<file path="src/rtl/datapath_gen2_pkg.sv">
// Shared encodings for the gen2 accumulator datapath: bus source codes, ALU
// opcodes, bit positions inside the ld/inc/clr strobe vectors and the
// memory-port FSM state type.
package datapath_gen2_pkg;

  // Bus source select
  localparam logic [2:0] BUS_NONE = 3'd0;
  localparam logic [2:0] BUS_AR   = 3'd1;
  localparam logic [2:0] BUS_PC   = 3'd2;
  localparam logic [2:0] BUS_DR   = 3'd3;
  localparam logic [2:0] BUS_AC   = 3'd4;
  localparam logic [2:0] BUS_IR   = 3'd5;
  localparam logic [2:0] BUS_TR   = 3'd6;
  localparam logic [2:0] BUS_MEM  = 3'd7;

  // ALU operation select
  localparam logic [2:0] ALU_AND = 3'd0;
  localparam logic [2:0] ALU_ADD = 3'd1;
  localparam logic [2:0] ALU_LDA = 3'd2;
  localparam logic [2:0] ALU_CMA = 3'd3;
  localparam logic [2:0] ALU_CIR = 3'd4;
  localparam logic [2:0] ALU_CIL = 3'd5;
  localparam logic [2:0] ALU_INP = 3'd6;
  localparam logic [2:0] ALU_XOR = 3'd7;

  // ld bit order {TR,IR,E,AC,DR,PC,AR}
  localparam int unsigned LD_AR = 0;
  localparam int unsigned LD_PC = 1;
  localparam int unsigned LD_DR = 2;
  localparam int unsigned LD_AC = 3;
  localparam int unsigned LD_E  = 4;
  localparam int unsigned LD_IR = 5;
  localparam int unsigned LD_TR = 6;

  // inc bit order {E,AC,DR,PC,AR}
  localparam int unsigned INC_AR = 0;
  localparam int unsigned INC_PC = 1;
  localparam int unsigned INC_DR = 2;
  localparam int unsigned INC_AC = 3;
  localparam int unsigned INC_E  = 4;

  // clr bit order {IEN,E,AC,DR,PC,AR}
  localparam int unsigned CLR_AR  = 0;
  localparam int unsigned CLR_PC  = 1;
  localparam int unsigned CLR_DR  = 2;
  localparam int unsigned CLR_AC  = 3;
  localparam int unsigned CLR_E   = 4;
  localparam int unsigned CLR_IEN = 5;

  typedef enum logic [1:0] {
    StIdle,
    StRdWait,
    StWrWait
  } state_e;

endpackage

</file>
<file path="src/rtl/dp2_alu.sv">
// Combinational 8-op ALU for the gen2 datapath.
// Ports: alu_sel_i opcode, ac_i/dr_i/e_i operands, bus_i (INP source),
//        res_o WORD_W-bit result, e_o next value for E (E unless op changes it).
module dp2_alu
  import datapath_gen2_pkg::*;
#(
  parameter int unsigned WORD_W = 16
) (
  input  logic [2:0]        alu_sel_i,
  input  logic [WORD_W-1:0] ac_i,
  input  logic [WORD_W-1:0] dr_i,
  input  logic              e_i,
  input  logic [WORD_W-1:0] bus_i,
  output logic [WORD_W-1:0] res_o,
  output logic              e_o
);

  logic [WORD_W:0] sum;
  assign sum = {1'b0, ac_i} + {1'b0, dr_i};

  always_comb begin
    res_o = '0;
    e_o   = e_i;
    unique case (alu_sel_i)
      ALU_AND: res_o = ac_i & dr_i;
      ALU_ADD: begin
        res_o = sum[WORD_W-1:0];
        e_o   = sum[WORD_W];
      end
      ALU_LDA: res_o = dr_i;
      ALU_CMA: res_o = ~ac_i;
      ALU_CIR: begin
        res_o = {e_i, ac_i[WORD_W-1:1]};
        e_o   = ac_i[0];
      end
      ALU_CIL: begin
        res_o = {ac_i[WORD_W-2:0], e_i};
        e_o   = ac_i[WORD_W-1];
      end
      ALU_INP: res_o = bus_i;
      ALU_XOR: res_o = ac_i ^ dr_i;
      default: ;
    endcase
  end

endmodule

</file>
<file path="src/rtl/datapath_gen2.sv">
// Gen2 accumulator datapath: AR, PC, DR, AC, IR, TR, E, IEN around a common
// bus and ALU, with a ready/valid memory port, stall FSM and timeout flag.
// Ports: clk/reset_n (sync active-low); bus_sel, ld, inc, clr, ien_set,
//        alu_sel, mem_wr from the sequencer; mem_* memory port; busy stall
//        indication; register/flag observation outputs.
module datapath_gen2
  import datapath_gen2_pkg::*;
#(
  parameter int unsigned WORD_W   = 16,
  parameter int unsigned ADDR_W   = 12,
  parameter int unsigned MAX_WAIT = 15
) (
  input  logic              clk,
  input  logic              reset_n,
  input  logic [2:0]        bus_sel,
  input  logic [6:0]        ld,
  input  logic [4:0]        inc,
  input  logic [5:0]        clr,
  input  logic              ien_set,
  input  logic [2:0]        alu_sel,
  input  logic              mem_wr,
  output logic [ADDR_W-1:0] mem_addr,
  output logic [WORD_W-1:0] mem_wdata,
  output logic              mem_req,
  output logic              mem_we,
  input  logic [WORD_W-1:0] mem_rdata,
  input  logic              mem_ready,
  output logic              busy,
  output logic              mem_err,
  output logic [WORD_W-1:0] ac_out,
  output logic [WORD_W-1:0] dr_out,
  output logic [WORD_W-1:0] ir_out,
  output logic [ADDR_W-1:0] pc_out,
  output logic [ADDR_W-1:0] ar_out,
  output logic              e_out,
  output logic              ien_out,
  output logic              z_flag,
  output logic              n_flag
);

  localparam int unsigned CntW = (MAX_WAIT > 1) ? $clog2(MAX_WAIT + 1) : 1;
  localparam int unsigned PadW = WORD_W - ADDR_W;

  state_e              state_q, state_d;
  logic [ADDR_W-1:0]   ar_q, ar_d, pc_q, pc_d;
  logic [WORD_W-1:0]   dr_q, dr_d, ac_q, ac_d, ir_q, ir_d, tr_q, tr_d;
  logic                e_q, e_d, ien_q, ien_d;
  logic [6:0]          ld_mask_q, ld_mask_d;
  logic                mem_req_q, mem_req_d, mem_we_q, mem_we_d;
  logic [WORD_W-1:0]   mem_wdata_q, mem_wdata_d;
  logic                mem_err_q, mem_err_d;
  logic [CntW-1:0]     wait_cnt_q, wait_cnt_d;

  logic [WORD_W-1:0]   bus, alu_res;
  logic                alu_e;
  logic                rd_launch, wr_launch, rd_done;
  logic [6:0]          ld_eff;
  logic [4:0]          inc_eff;
  logic [5:0]          clr_eff;
  logic                ien_set_eff;

  // While a read is outstanding the bus carries the returning memory data so
  // the completion edge reuses the normal load paths (including the ALU).
  always_comb begin
    bus = '0;
    case (bus_sel)
      BUS_NONE: bus = '0;
      BUS_AR:   bus = {{PadW{1'b0}}, ar_q};
      BUS_PC:   bus = {{PadW{1'b0}}, pc_q};
      BUS_DR:   bus = dr_q;
      BUS_AC:   bus = ac_q;
      BUS_IR:   bus = ir_q;
      BUS_TR:   bus = tr_q;
      BUS_MEM:  bus = mem_rdata;
    endcase
    if (state_q == StRdWait) bus = mem_rdata;
  end

  dp2_alu #(
    .WORD_W(WORD_W)
  ) u_alu (
    .alu_sel_i(alu_sel),
    .ac_i     (ac_q),
    .dr_i     (dr_q),
    .e_i      (e_q),
    .bus_i    (bus),
    .res_o    (alu_res),
    .e_o      (alu_e)
  );

  assign rd_launch = (state_q == StIdle) && (bus_sel == BUS_MEM) && (|ld);
  // A write is never launched with bus_sel=MEM: a read takes precedence.
  assign wr_launch = (state_q == StIdle) && mem_wr && (bus_sel != BUS_MEM);
  assign rd_done   = (state_q == StRdWait) && mem_ready;
  assign busy      = (state_q != StIdle) || rd_launch;

  // Strobes reaching the registers: sequencer strobes when not stalled, the
  // latched read destinations on read completion, nothing otherwise.
  always_comb begin
    ld_eff      = '0;
    inc_eff     = '0;
    clr_eff     = '0;
    ien_set_eff = 1'b0;
    if (rd_done) begin
      ld_eff = ld_mask_q;
    end else if (!busy) begin
      ld_eff      = ld;
      inc_eff     = inc;
      clr_eff     = clr;
      ien_set_eff = ien_set;
    end
  end

  // Register next state, priority clr > ld > inc
  always_comb begin
    ar_d = ar_q;
    if (clr_eff[CLR_AR])      ar_d = '0;
    else if (ld_eff[LD_AR])   ar_d = bus[ADDR_W-1:0];
    else if (inc_eff[INC_AR]) ar_d = ar_q + ADDR_W'(1);

    pc_d = pc_q;
    if (clr_eff[CLR_PC])      pc_d = '0;
    else if (ld_eff[LD_PC])   pc_d = bus[ADDR_W-1:0];
    else if (inc_eff[INC_PC]) pc_d = pc_q + ADDR_W'(1);

    dr_d = dr_q;
    if (clr_eff[CLR_DR])      dr_d = '0;
    else if (ld_eff[LD_DR])   dr_d = bus;
    else if (inc_eff[INC_DR]) dr_d = dr_q + WORD_W'(1);

    ac_d = ac_q;
    if (clr_eff[CLR_AC])      ac_d = '0;
    else if (ld_eff[LD_AC])   ac_d = alu_res;
    else if (inc_eff[INC_AC]) ac_d = ac_q + WORD_W'(1);

    e_d = e_q;
    if (clr_eff[CLR_E])       e_d = 1'b0;
    else if (ld_eff[LD_E])    e_d = alu_e;
    else if (inc_eff[INC_E])  e_d = ~e_q;

    ir_d = ld_eff[LD_IR] ? bus : ir_q;
    tr_d = ld_eff[LD_TR] ? bus : tr_q;

    ien_d = ien_q;
    if (clr_eff[CLR_IEN])     ien_d = 1'b0;
    else if (ien_set_eff)     ien_d = 1'b1;
  end

  // Memory-port FSM
  always_comb begin
    state_d     = state_q;
    ld_mask_d   = ld_mask_q;
    mem_req_d   = mem_req_q;
    mem_we_d    = mem_we_q;
    mem_wdata_d = mem_wdata_q;
    mem_err_d   = mem_err_q;
    wait_cnt_d  = wait_cnt_q;
    unique case (state_q)
      StIdle: begin
        wait_cnt_d = '0;
        if (rd_launch) begin
          ld_mask_d = ld;
          mem_req_d = 1'b1;
          mem_we_d  = 1'b0;
          state_d   = StRdWait;
        end else if (wr_launch) begin
          mem_wdata_d = bus;
          mem_req_d   = 1'b1;
          mem_we_d    = 1'b1;
          state_d     = StWrWait;
        end
      end
      StRdWait, StWrWait: begin
        if (mem_ready) begin
          mem_req_d  = 1'b0;
          mem_we_d   = 1'b0;
          ld_mask_d  = '0;
          wait_cnt_d = '0;
          state_d    = StIdle;
        end else begin
          // Saturating count; the error is sticky and the wait continues.
          if (wait_cnt_q < CntW'(MAX_WAIT)) wait_cnt_d = wait_cnt_q + CntW'(1);
          if (wait_cnt_d == CntW'(MAX_WAIT)) mem_err_d = 1'b1;
        end
      end
      default: state_d = StIdle;
    endcase
  end

  always_ff @(posedge clk) begin
    if (!reset_n) begin
      state_q     <= StIdle;
      ar_q        <= '0;
      pc_q        <= '0;
      dr_q        <= '0;
      ac_q        <= '0;
      ir_q        <= '0;
      tr_q        <= '0;
      e_q         <= 1'b0;
      ien_q       <= 1'b0;
      ld_mask_q   <= '0;
      mem_req_q   <= 1'b0;
      mem_we_q    <= 1'b0;
      mem_wdata_q <= '0;
      mem_err_q   <= 1'b0;
      wait_cnt_q  <= '0;
    end else begin
      state_q     <= state_d;
      ar_q        <= ar_d;
      pc_q        <= pc_d;
      dr_q        <= dr_d;
      ac_q        <= ac_d;
      ir_q        <= ir_d;
      tr_q        <= tr_d;
      e_q         <= e_d;
      ien_q       <= ien_d;
      ld_mask_q   <= ld_mask_d;
      mem_req_q   <= mem_req_d;
      mem_we_q    <= mem_we_d;
      mem_wdata_q <= mem_wdata_d;
      mem_err_q   <= mem_err_d;
      wait_cnt_q  <= wait_cnt_d;
    end
  end

  assign mem_addr  = ar_q;
  assign mem_wdata = mem_wdata_q;
  assign mem_req   = mem_req_q;
  assign mem_we    = mem_we_q;
  assign mem_err   = mem_err_q;
  assign ac_out    = ac_q;
  assign dr_out    = dr_q;
  assign ir_out    = ir_q;
  assign pc_out    = pc_q;
  assign ar_out    = ar_q;
  assign e_out     = e_q;
  assign ien_out   = ien_q;
  assign z_flag    = (ac_q == '0);
  assign n_flag    = ac_q[WORD_W-1];

  // TR has no observation port; keep it referenced through the bus only.

endmodule

</file>
<file path="config.mk">
export PLATFORM = asap7
export DESIGN_NAME = datapath_gen2
export DESIGN_NICKNAME = d
export VERILOG_FILES = /design/src/rtl/datapath_gen2_pkg.sv /design/src/rtl/dp2_alu.sv /design/src/rtl/datapath_gen2.sv
export SDC_FILE = /design/constraint.sdc
export NUM_CORES = 1
export LEC_CHECK = 0
export BUFFER_PORTS_ARGS = -buffer_cell BUFx2_ASAP7_75t_R
export CORE_UTILIZATION = 59
export CORNER = WC
export DETAILED_ROUTE_END_ITERATION = 12
export PLACE_DENSITY = 0.84
export SKIP_CTS_REPAIR_TIMING = 1
export SLEW_MARGIN = 20
export SYNTH_ARGS = -nofsm -noshare
export SYNTH_HDL_FRONTEND = slang
export SYNTH_HIERARCHICAL = 1
export SYNTH_MINIMUM_KEEP_SIZE = 0
export SYNTH_SLANG_ARGS = --single-unit
export TNS_END_PERCENT = 30
</file>
<file path="constraint.sdc">
# times in ps, capacitances in fF
create_clock -name clk -period 773 [get_ports clk]
set_clock_uncertainty 10 [all_clocks]
set_input_delay 38.65 -clock clk [delete_from_list [all_inputs] [get_ports clk]]
set_output_delay 38.65 -clock clk [all_outputs]
set_load 3 [all_outputs]
</file>
Word-level counts from Yosys, hierarchy flattened
Index checks and enable logic that the tools add are counted.
{"block": "totals", "register_bits": 122, "inputBits": 45, "output_inout_bits": 108, "wordCells": 122}
{"block": "op_classes", "n_addsub": 6, "order_cmp": 1, "n_eq_ne": 22, "muxes": 40, "bitwise_logic": 7, "reduce_logical": 31}
{"cell": "case mux 16 bit (8 select lines)", "count": 2}
{"cell": "2-to-1 mux 16 bit", "count": 5}
{"cell": "2-to-1 mux 12 bit", "count": 4}
{"cell": "adder 16 x 1 -> 16 bit (second input constant)", "count": 2}
{"cell": "2-to-1 mux 7 bit", "count": 4}
{"cell": "adder 12 x 1 -> 12 bit (second input constant)", "count": 2}
{"cell": "== test 3 bit (second input constant)", "count": 8}
{"cell": "adder 16 x 16 -> 17 bit", "count": 1}
{"cell": "AND 16 bit", "count": 1}
{"cell": "logical NOT 16 bit", "count": 1}
{"cell": "2-to-1 mux 4 bit", "count": 4}
{"cell": "NOT 16 bit", "count": 1}
{"cell": "XOR 16 bit", "count": 1}
{"cell": "case mux 7 bit (2 select lines)", "count": 1}
{"cell": "nonzero test 2 bit", "count": 7}
{"cell": "OR reduction 2 bit", "count": 7}
{"cell": "== test 3 x 2 -> 1 bit (second input constant)", "count": 4}
{"cell": "2-to-1 mux 6 bit", "count": 2}
{"cell": "AND reduction 3 bit", "count": 4}
{"cell": "2-to-1 mux 5 bit", "count": 2}
{"cell": "2-to-1 mux 1 bit", "count": 8}
{"cell": "case mux 4 bit (2 select lines)", "count": 1}
{"cell": "OR reduction 7 bit", "count": 1}
{"cell": "== test 3 x 1 -> 1 bit (second input constant)", "count": 2}
{"cell": "other kinds (18)", "count": 32}

Logic depth before layout (Yosys ltp)
Gate-level depths: netlist (run 1).
{"block": "logic_depth", "depth_word": 8, "depth_mapped": 17, "mapped_depth_nobuf": 15}

Cells and area by module
The synthesis (run 1) kept the hierarchy.
{"module": "datapath_gen2", "n_inst": 1, "cells_per_inst": 852, "area_per_inst_um2": 103.372, "seq_area_each_um2": 35.575}
{"module": "dp2_alu", "n_inst": 1, "cells_per_inst": 305, "area_per_inst_um2": 32.280, "seq_area_each_um2": 0.000}

Worst setup path after synthesis (run 1)
Ideal clock, no wire load.
{"block": "synth_path", "path_type": "register -> register", "start": "register ac_q[0] (netlist: ac_out[0])", "end": "register ac_q[14] (netlist: ac_out[14])", "setup_time_ps": 8.5, "arrival_ps": 681.0, "required_time_ps": 754.5, "slack_ps": 73.5, "path_stages_with_launch": 15, "path_buffers": 1, "synth_period_minus_slack_ps": 699.5, "cell_sequence": "DFFHQNx1 -> INVx1 -> AND2x2 -> INVx1 -> FAx1 -> MAJx2 -> MAJx2 -> AO21x1 -> AO21x1 -> AOI221x1 -> XNOR2x2 -> AO21x1 -> AO21x1 -> AO32x1 -> BUFx2"}
{"block": "synth_between", "elab_chain_cells": 3, "word_cells_on_any_way": 5, "cone_classes": "2 x add/sub; 3 x mux"}
{"item": "start: declaration", "line_no": "datapath_gen2.sv:46", "text": "logic [WORD_W-1:0] dr_q, dr_d, ac_q, ac_d, ir_q, ir_d, tr_q, tr_d;"}
{"item": "start signal: assignment", "line_no": "datapath_gen2.sv:196", "text": "ac_q <= '0;"}
{"item": "start signal: assignment", "line_no": "datapath_gen2.sv:212", "text": "ac_q <= ac_d;"}
{"item": "adder 16 x 16 -> 17 bit", "line_no": "dp2_alu.sv:19", "text": "assign sum = {1'b0, ac_i} + {1'b0, dr_i};"}
{"item": "case mux 16 bit (8 select lines)", "line_no": "dp2_alu.sv:24", "text": "unique case (alu_sel_i)"}
{"item": "via alu_res[14]", "line_no": "datapath_gen2.sv:54", "text": "logic [WORD_W-1:0] bus, alu_res;"}
{"item": "2-to-1 mux 16 bit", "line_no": "datapath_gen2.sv:133", "text": "else if (ld_eff[LD_AC]) ac_d = alu_res;"}
The timed path passes the listed nets, and every way through them passes these cells. The select of a mux whose other input is x is not followed.
A chain may end at the register's enable or synchronous reset.

Final worst setup path (run 1)
{"block": "layout_path", "start": "register ac_q[0] (netlist: ac_out[0])", "end": "register e_q (netlist: e_out)"}
{"block": "layout_between", "elab_chain_cells": 3}
{"item": "adder 16 x 16 -> 17 bit", "line_no": "dp2_alu.sv:19"}
{"item": "case mux 1 bit (3 select lines) (*)", "line_no": "dp2_alu.sv:24"}
{"item": "via alu_e", "line_no": "datapath_gen2.sv:55", "text": "logic alu_e;"}
{"item": "2-to-1 mux 1 bit (*)", "line_no": "datapath_gen2.sv:138", "text": "else if (ld_eff[LD_E]) e_d = alu_e;"}
{"item": "end signal: assignment", "line_no": "datapath_gen2.sv:199", "text": "e_q <= 1'b0;"}
{"item": "end signal: assignment", "line_no": "datapath_gen2.sv:215", "text": "e_q <= e_d;"}
{"item": "end: declaration", "line_no": "datapath_gen2.sv:47", "text": "logic e_q, e_d, ien_q, ien_d;"}
Mark *: on every way through the listed nets, which the timed path passes. The rest lies on a longest branch.

==> flow_summary.yaml, run 1 <==
clocking:
  cts_buffer_depth: 2
  clock-sinks: 122
  tritoncts: "done"
  path_clk_slew_ps: 23
  htreeDepth: 4
  cts_root_buf: "BUFx4"
  cts_made_buffers: 17
  clk_latency_ps: 126
die:
  die_area_um2: 295
  rows: 55
  initial_utilization_pct: 60.4
  core_um2: 225
  die_h_um: 17.2
  ioPinCount: 153
  die-width_um: 17.2
power:
  power.density_nw_per_um2: 3380
  internal-power_mw: 0.338
  switching_share_pct: 31.4
  power_frac_clock_pct: 36.0
  combPwrFrac_pct: 27.1
  net-switching-power_mw: 0.155
  pwr-share-seq_pct: 36.8
  power_leakage_nw: 1990
  max-vdd-ir-drop_v: 0.00188
outcome:
  status: "finished, final reports clean"
synthesis:
  syn_nets: 1203
  syn_area_um2: 136
  yosys_warnings: 33
  synth_area_per_cell_um2: 0.117
  ys_seq_area_share_pct: 26.2
  syn_inst: 1157
  ys_ff_latch: 122
  synth-main-ff-cell: "DFFHQNx1"
  async_flop_share_pct: 0
  post_synth_num_cell_types: 42
layout:
  drive_gt1_share_pct: 41.7
  n_antenna_cell: 0
  mostFrequentLayoutCells: "BUFx2, INVx1, DFFHQNx1"
  filler_cell_count: 1154
  mostFrequentLayoutCell: "BUFx2"
  area_delta_synth_final_pct: 7.99
  nNetsFinal: 1253
worst_setup_path:
  slowest_delay_ps: 110
  cpLargestDelayFamily: "compound AO/OA/AOI/OAI gates"
  cp-start-kind: "register"
  path_max_fanout: 6
  crit_required_ps: 880
  critical_path_arrival_ps: 801
  path_common_cell: "AO21x1"
  cp_num_buf_inv: 4
  path_class: "register to register"
  path_cells: "INVx1, AND2x2, INVx1, FAx1, MAJx2, MAJx2, AO21x1, AO21x1, AO21x1, AO21x1, AO21x1, NAND2x1, AOI221x1, BUFx2, BUFx2"
  critical_path.slowest_cell: "DFFHQNx1"
  end_kind: "register"
sta:
  finalHoldViolCount: 0
  layout_setup_ws_ps: 79.1
  finalWorstPathRequiredPeriod_ps: 694
  maxSlewViolCount: 0
  period_share_pct: 89.8
  max-slew-margin-rel_pct: 34.6
  fmax_mhz: 1440
  fin_tns_setup_ps: 0
  grt_setup_unrepaired: "false"
  setup_viol_count_final: 0
  tightest_slew_ps: 209
routing:
  drtAntennaViolNets: 0
  viasPerCell: 8.47
  remaining_drc_errors: 0
  num_vias: 11300
  drt-initial-drc-count: 385
  firstDrtPassIters: 4
  wl_um: 3480
  wl_per_cell_um: 2.62
global_route:
  grt_pass1_vias: 9796
  grt_first_pass_wirelength_um: 5160
  grt_max_degree: 38
  grt_use_total_pct: 13.6
  overflow: 0
placement:
  place_ws_ps: 100
  gp_congestion: 0.617
  io_buffer_count: 152
  dp_hpwl_um: 2590
hold_path:
  hold_path.class: "input pin to register"
flow_run:
  max-cap-violations: 0
[tightest hold or removal path: stages]
cell	delay [ps]
BUFx2	26
AO22x1	53
AO32x1	41
[cell families (layout without fill, tap and decap cells)]
group / count (synthesis) / after routing / synth area share, %
AO/OA/AOI/OAI: 345 / 345 / 31.3
XOR/XNOR: 58 / 58 / 6.88
adder cells (fa/ha/maj): 13 / 13 / 1.31
buffers and inverters: 325 / 388 / 14.7
flip-flops: 122 / 122 / 26.2
AND/OR/NAND/NOR: 294 / 294 / 19.5
[per-stage QoR]
| stage | hold WS, ps | cell area [µm²] | cells | util [%] | total power, mW |
|---|---|---|---|---|---|
| 2_1_floorplan | 31.6 | 136 | 1157 | - | 0.300 |
| 5_1_grt | 1.15 | 146 | 1330 | 65.2 | 0.507 |
| 3_3_place_gp | 58.0 | 138 | 1260 | 61.4 | 0.315 |
| 4_1_cts | -74.3 | 144 | 1292 | 64.0 | 0.490 |
| 3_5_place_dp | 58.0 | 138 | 1260 | 61.4 | 0.316 |
| 6_report | 4.92 | 146 | 1330 | 65.2 | 0.495 |
[sequential cells by signal, indices dropped and copies added (netlist names)]
register / cells
ac_out: 16
ar_out: 12
dr_out: 16
e_out: 1
ien_out: 1
ir_out: 16
ld_mask_q: 7
mem_err: 1
mem_req: 1
mem_wdata: 16
mem_we: 1
pc_out: 12
state_q: 2
tr_q: 16
wait_cnt_q: 4
[power by group through the flow]
| stage | sequential [mW] | clock [mW] | combinational [mW] |
|---|---|---|---|
| CTS | 0.182 | 0.178 | 0.130 |
| detailed placement | 0.187 | 0 | 0.129 |
| floorplan | 0.184 | 0 | 0.116 |
| finish | 0.182 | 0.179 | 0.134 |
| global route | 0.183 | 0.184 | 0.139 |
| global placement | 0.187 | 0 | 0.129 |
[cell usage after synthesis (2+ instances only)]
master / count / area (µm²)
AND3x1: 22 / 1.92
OR5x1: 10 / 1.17
NAND2x1: 82 / 7.17
AO31x2: 5 / 1.17
XOR2x2: 23 / 3.69
BUFx4f: 2 / 0.233
OAI21x1: 16 / 1.87
AO222x2: 7 / 1.22
OA222x2: 4 / 0.700
OAI22x1: 38 / 5.54
BUFx3: 17 / 1.49
AO22x1: 47 / 6.17
OR2x2: 18 / 1.57
AND4x1: 5 / 0.510
AOI22x1: 3 / 0.437
OA21x2: 29 / 2.96
AO32x1: 47 / 5.48
DFFHQNx1: 122 / 35.6
OA211x2: 68 / 7.93
XNOR2x2: 33 / 5.29
BUFx6f: 2 / 0.292
OR4x1: 14 / 1.43
OR3x1: 68 / 5.95
AND2x2: 60 / 5.25
BUFx2: 160 / 11.7
NOR2x1: 10 / 0.875
XNOR2x1: 2 / 0.350
MAJx2: 12 / 1.57
INVx1: 143 / 6.25
AO221x1: 16 / 2.33
AO21x1: 48 / 4.20
AOI21x1: 10 / 1.17
AND5x1: 2 / 0.233
OA22x2: 2 / 0.292
AOI221x1: 3 / 0.612
[path summary, 6_finish.rpt]
path,start,to,slack (ps),cells after the start
hold reg to reg,mem_err$_SDFFE_PN0P_,mem_err$_SDFFE_PN0P_,69,1
hold / removal,mem_rdata[3],ar_out[3]$_SDFFE_PP0P_,5,3
setup / recovery,ac_out[0]$_SDFFE_PP0P_,e_out$_SDFFE_PP0P_,79,15
setup reg to reg,ac_out[0]$_SDFFE_PP0P_,e_out$_SDFFE_PP0P_,79,15
[metal layers]
| layer | vias to the layer above | global-route usage (%) | wire length, µm |
|---|---|---|---|
| M7 | - | 0 | 0 |
| M4 | 146 | 3.92 | 504 |
| M5 | 2 | 3.80 | 118 |
| M2 | 5889 | 31.1 | 1150 |
| M6 | 0 | 0 | 7 |
| M1 | 4104 | - | - |
| M3 | 1122 | 27.3 | 1710 |
[area by class of cell]
cell class | instances | area (µm²) | area share (%)
multi-input cells | 710 | 80.1 | 54.7
clock inverters | 10 | 0.889 | 0.607
well taps | 110 | 3.21 | 2.19
repair buffers | 212 | 15.5 | 10.6
flip-flops and latches | 122 | 35.6 | 24.3
clock buffers | 22 | 4.91 | 3.35
inverters | 144 | 6.31 | 4.31
(Power assumes the default switching activity.)
==> run 2, diff against run 1 <==
CORE_ASPECT_RATIO = 0.5   (was not set)
==> flow_summary.yaml, run 2 (same netlist as run 1, synthesis figures left out) <==
layout:
  final_core_util_pct: 65.1
  n_antenna_cell: 0
  mostFrequentLayoutCells: "BUFx2, INVx1, DFFHQNx1"
  area_delta_synth_final_pct: 8.00
  filler_cell_count: 1090
  nNetsFinal: 1234
  mostFrequentLayoutCell: "BUFx2"
  drive_gt1_share_pct: 40.8
  stdcell_count: 1278
placement:
  dp_cells: 1229
  place_ws_ps: 93.2
  gp_congestion: 0.626
  io_buffer_count: 152
  dp_hpwl_um: 2640
clocking:
  cts_made_buffers: 17
  cts_buffer_depth: 2
  clock-sinks: 122
  path_clk_slew_ps: 17
  tritoncts: "done"
  clk_latency_ps: 112
  htreeDepth: 4
  cts_root_buf: "BUFx8"
power:
  max-vdd-ir-drop_v: 0.00242
  power_leakage_nw: 2020
  finalPower_mw: 0.560
  power.density_nw_per_um2: 3820
worst_setup_path:
  path_class: "register to register"
  reg2reg_slack_ps: 80
  timing.critical_path.to: "ac_out[12]$_SDFFE_PP0P_"
  path_common_cell: "AO21x1"
  path_cells: "INVx1, AND2x2, INVx1, FAx1, MAJx2, MAJx2, AO21x1, AO21x1, AO21x1, OA21x2, OA21x2, AO21x1, AND2x2, AO31x2, AND2x2"
  startpoint: "ac_out[0]$_SDFFE_PP0P_"
  cpLargestDelayFamily: "compound AO/OA/AOI/OAI gates"
  cp-start-kind: "register"
  rr_worst_depth: 15
  regToRegStartpoint: "ac_out[0]$_SDFFE_PP0P_"
  r2r_end: "ac_out[12]$_SDFFE_PP0P_"
  end_kind: "register"
  path_depth: 15
  slowest_delay_ps: 109
  cp_num_buf_inv: 2
  critical_path.slowest_cell: "DFFHQNx1"
  critical_path_arrival_ps: 785
  crit_required_ps: 865
  path_max_fanout: 6
global_route:
  overflow: 0
  grt_pass1_vias: 9797
  grt_first_pass_wirelength_um: 5310
  grt_use_total_pct: 13.8
  grt_max_degree: 39
sta:
  maxSlewViolCount: 0
  grt_setup_unrepaired: "false"
  tightest_slew_ps: 224
  max-slew-margin-rel_pct: 30.0
  fmax_mhz: 1440
  setup_viol_count_final: 0
  fin_tns_setup_ps: 0
  period_share_pct: 89.7
  finalHoldViolCount: 0
  finalWorstPathRequiredPeriod_ps: 693
  layout_setup_ws_ps: 80.0
routing:
  firstDrtPassIters: 6
  wl_per_cell_um: 2.76
  drtAntennaViolNets: 0
  viasPerCell: 8.95
  num_vias: 11400
  drt-initial-drc-count: 326
  wl_um: 3520
  remaining_drc_errors: 0
outcome:
  status: "finished, final reports clean"
die:
  initial_utilization_pct: 60.2
  core_um2: 225
  die_h_um: 12.7
  rows: 39
  die_area_um2: 298
  die-width_um: 23.4
  ioPinCount: 153
flow_run:
  max-cap-violations: 0
hold_path:
  hold_path.class: "input pin to register"
-- run 2: layout make-up --
class | count | area (µm²) | area share (%)
sequential | 122 | 35.6 | 24.3
tap | 78 | 2.27 | 1.55
multi-input combinational | 710 | 80.1 | 54.7
timing repair buffer | 193 | 14.1 | 9.62
clock inverter | 5 | 0.394 | 0.269
inverter | 144 | 6.31 | 4.31
clock buffer | 26 | 7.76 | 5.29
-- run 2: report_power, final --
group	switching (mW)	total [mW]	internal (mW)
clock	0.0712	0.242	0.171
sequential	0.0141	0.184	0.169
combinational	0.0741	0.134	0.0581
total	0.159	0.560	0.398
-- run 2: layer usage --
| layer | share of wire [%] | routed length [µm] | track usage, % | vias up |
|---|---|---|---|---|
| M1 | - | - | - | 4066 |
| M2 | 36 | 1290 | 35.3 | 5933 |
| M6 | 0 | 0 | 0 | 0 |
| M3 | 44 | 1560 | 25.0 | 1278 |
| M4 | 16 | 558 | 4.04 | 162 |
| M5 | 3.2 | 112 | 3.29 | 0 |
| M7 | 0 | 0 | 0 | - |
-- run 2: stage by stage --
step | hold WS (ps) | instance area (µm²)
floorplan | 31.6 | 136
global placement | 58.3 | 137
detailed placement | 59.7 | 137
CTS | -57.6 | 145
global route | 2.10 | 147
finish | 3.19 | 147
-- run 2: worst min path at each step --
stage	endpoint	cells after the start	slack [ps]	start
detailed placement	e_out$_SDFFE_PP0P_	2	60	clr[4]
global route	dr_out[14]$_SDFFE_PP0P_	3	2	mem_rdata[14]
global placement	e_out$_SDFFE_PP0P_	2	58	clr[4]
finish	dr_out[14]$_SDFFE_PP0P_	3	3	mem_rdata[14]
floorplan	mem_req$_SDFFE_PN0P_	1	32	mem_ready
CTS	e_out$_SDFFE_PP0P_	2	-58	clr[4]
-- run 2: worst min-delay path: cells and delay by family --
| kind | cells | cell delay (ps) |
|---|---|---|
| AO/OA/AOI/OAI | 2 | 81 |
| buffers and inverters | 1 | 23 |
==> run 3, diff against run 2 <==
clock period = 680 ps   (was 773 ps; I/O delays follow)
==> flow_summary.yaml, run 3 (same netlist as run 1, synthesis figures left out) <==
outcome:
  status: "finished, final reports clean"
sta:
  grt_setup_unrepaired: "false"
  fmax_mhz: 1560
  finalWorstPathRequiredPeriod_ps: 642
  maxSlewViolCount: 0
  max-slew-margin-rel_pct: 32.8
  finalHoldViolCount: 0
  setup_viol_count_final: 0
  fin_tns_setup_ps: 0
  period_share_pct: 94.5
  tightest_slew_ps: 215
routing:
  wl_um: 3700
  remaining_drc_errors: 0
  firstDrtPassIters: 4
  wl_m4_um: 625
  viasPerCell: 8.96
  drt-initial-drc-count: 364
  num_vias: 11800
  m3WireLength_um: 1640
  drtAntennaViolNets: 0
  wl_m2_um: 1280
  wl_per_cell_um: 2.81
clocking:
  cts_root_buf: "BUFx8"
  tritoncts: "done"
  path_clk_slew_ps: 19
  cts_made_buffers: 17
  cts_buffer_depth: 2
  htreeDepth: 4
  clock-sinks: 122
  clk_latency_ps: 117
die:
  die-width_um: 23.4
  initial_utilization_pct: 60.2
  die_h_um: 12.7
  die_area_um2: 298
  rows: 39
  core_um2: 225
  ioPinCount: 153
layout:
  filler_cell_count: 1057
  stdcell_count: 1316
  area.sequential_um2: 35.6
  mostFrequentLayoutCells: "BUFx2, INVx1, DFFHQNx1"
  mostFrequentLayoutCell: "BUFx2"
  nNetsFinal: 1271
  drive_gt1_share_pct: 42.8
  n_antenna_cell: 0
  area_delta_synth_final_pct: 10.8
  multi_input_area_um2: 80.1
  final_area_um2: 150
power:
  finalPower_mw: 0.647
  power.density_nw_per_um2: 4310
  max-vdd-ir-drop_v: 0.00258
  power_leakage_nw: 2090
worst_setup_path:
  r2r_end: "ac_out[15]$_SDFFE_PP0P_"
  crit_required_ps: 758
  end_kind: "register"
  reg2reg_slack_ps: 38
  critical_path_arrival_ps: 721
  regToRegStartpoint: "dr_out[3]$_SDFFE_PP0P_"
  path_max_fanout: 5
  startpoint: "dr_out[3]$_SDFFE_PP0P_"
  path_class: "register to register"
  rr_worst_depth: 12
  cp-start-kind: "register"
flow_run:
  max-cap-violations: 0
placement:
  dp_hpwl_um: 2760
  io_buffer_count: 152
  place_area_um2: 140
  gp_congestion: 0.649
  dp_cells: 1263
global_route:
  grt_max_degree: 37
  grt_pass1_vias: 10100
  grt_use_total_pct: 14.3
  grt_first_pass_wirelength_um: 5470
  overflow: 0
hold_path:
  min_path_cells: 4
  hold_path.class: "input pin to register"
  whs_endpoint: "mem_req$_SDFFE_PN0P_"
  min-delay-start: "mem_ready"
[run 3: changes by cell type in the layout (fill, tap and decap cells not counted), sizes merged]
cell     delta
CKINVDC     +4
BUF        +34
[run 3: final cells by class]
class                           count  area share [%]
Multi-Input combinational cell    710            53.3
Sequential cell                   122            23.7
Timing Repair Buffer              230            11.2
Clock buffer                       23            4.91
Inverter                          144            4.23
Tap cell                           78            1.51
Clock inverter                      9            1.18
[run 3: how the worst max path moves through the flow]
stage	cells after the start	slack, ps	to
after global placement	15	56	ac_out[12]$_SDFFE_PP0P_
final	12	38	ac_out[15]$_SDFFE_PP0P_
after floorplan	14	0.2	ac_out[12]$_SDFFE_PP0P_
after global routing	15	23	ac_out[12]$_SDFFE_PP0P_
after CTS	15	42	ac_out[12]$_SDFFE_PP0P_
after detailed placement	14	48	ac_out[12]$_SDFFE_PP0P_
[run 3: per-layer routing]
metal | up-vias | global-route usage (%) | share of wire (%)
M7 | - | 0 | 0
M6 | 0 | 0.425 | 0.19
M5 | 8 | 3.99 | 4.0
M4 | 198 | 4.20 | 17
M3 | 1343 | 26.1 | 44
M2 | 6102 | 35.8 | 34
M1 | 4142 | - | -
[run 3: power breakdown]
group	total [mW]	internal, mW	switching (mW)
combinational	0.158	0.0681	0.0881
clock	0.283	0.192	0.0911
sequential	0.207	0.192	0.0144
[run 3: critical path: stages (launching register included)]
cell,delay (ps)
DFFHQNx1,102
INVx1,62
XOR2x2,57
OA211x2,62
AO211x2,47
AO32x1,59
OA21x2,43
OR3x1,48
AOI21x1,19
OR3x2,28
AND2x2,26
AO21x1,23
AND2x2,30
[run 3: metrics by stage]
stage / worst slack, ps / util (%) / hold slack (ps)
6_report: 37.7 / 66.7 / 3.11
5_1_grt: 23.0 / 66.7 / 1.46
4_1_cts: 42.4 / 66.0 / -63.5
3_5_place_dp: 47.7 / 62.0 / 55.1
3_3_place_gp: 56.2 / 62.0 / 53.7
2_1_floorplan: 0.185 / - / 26.9
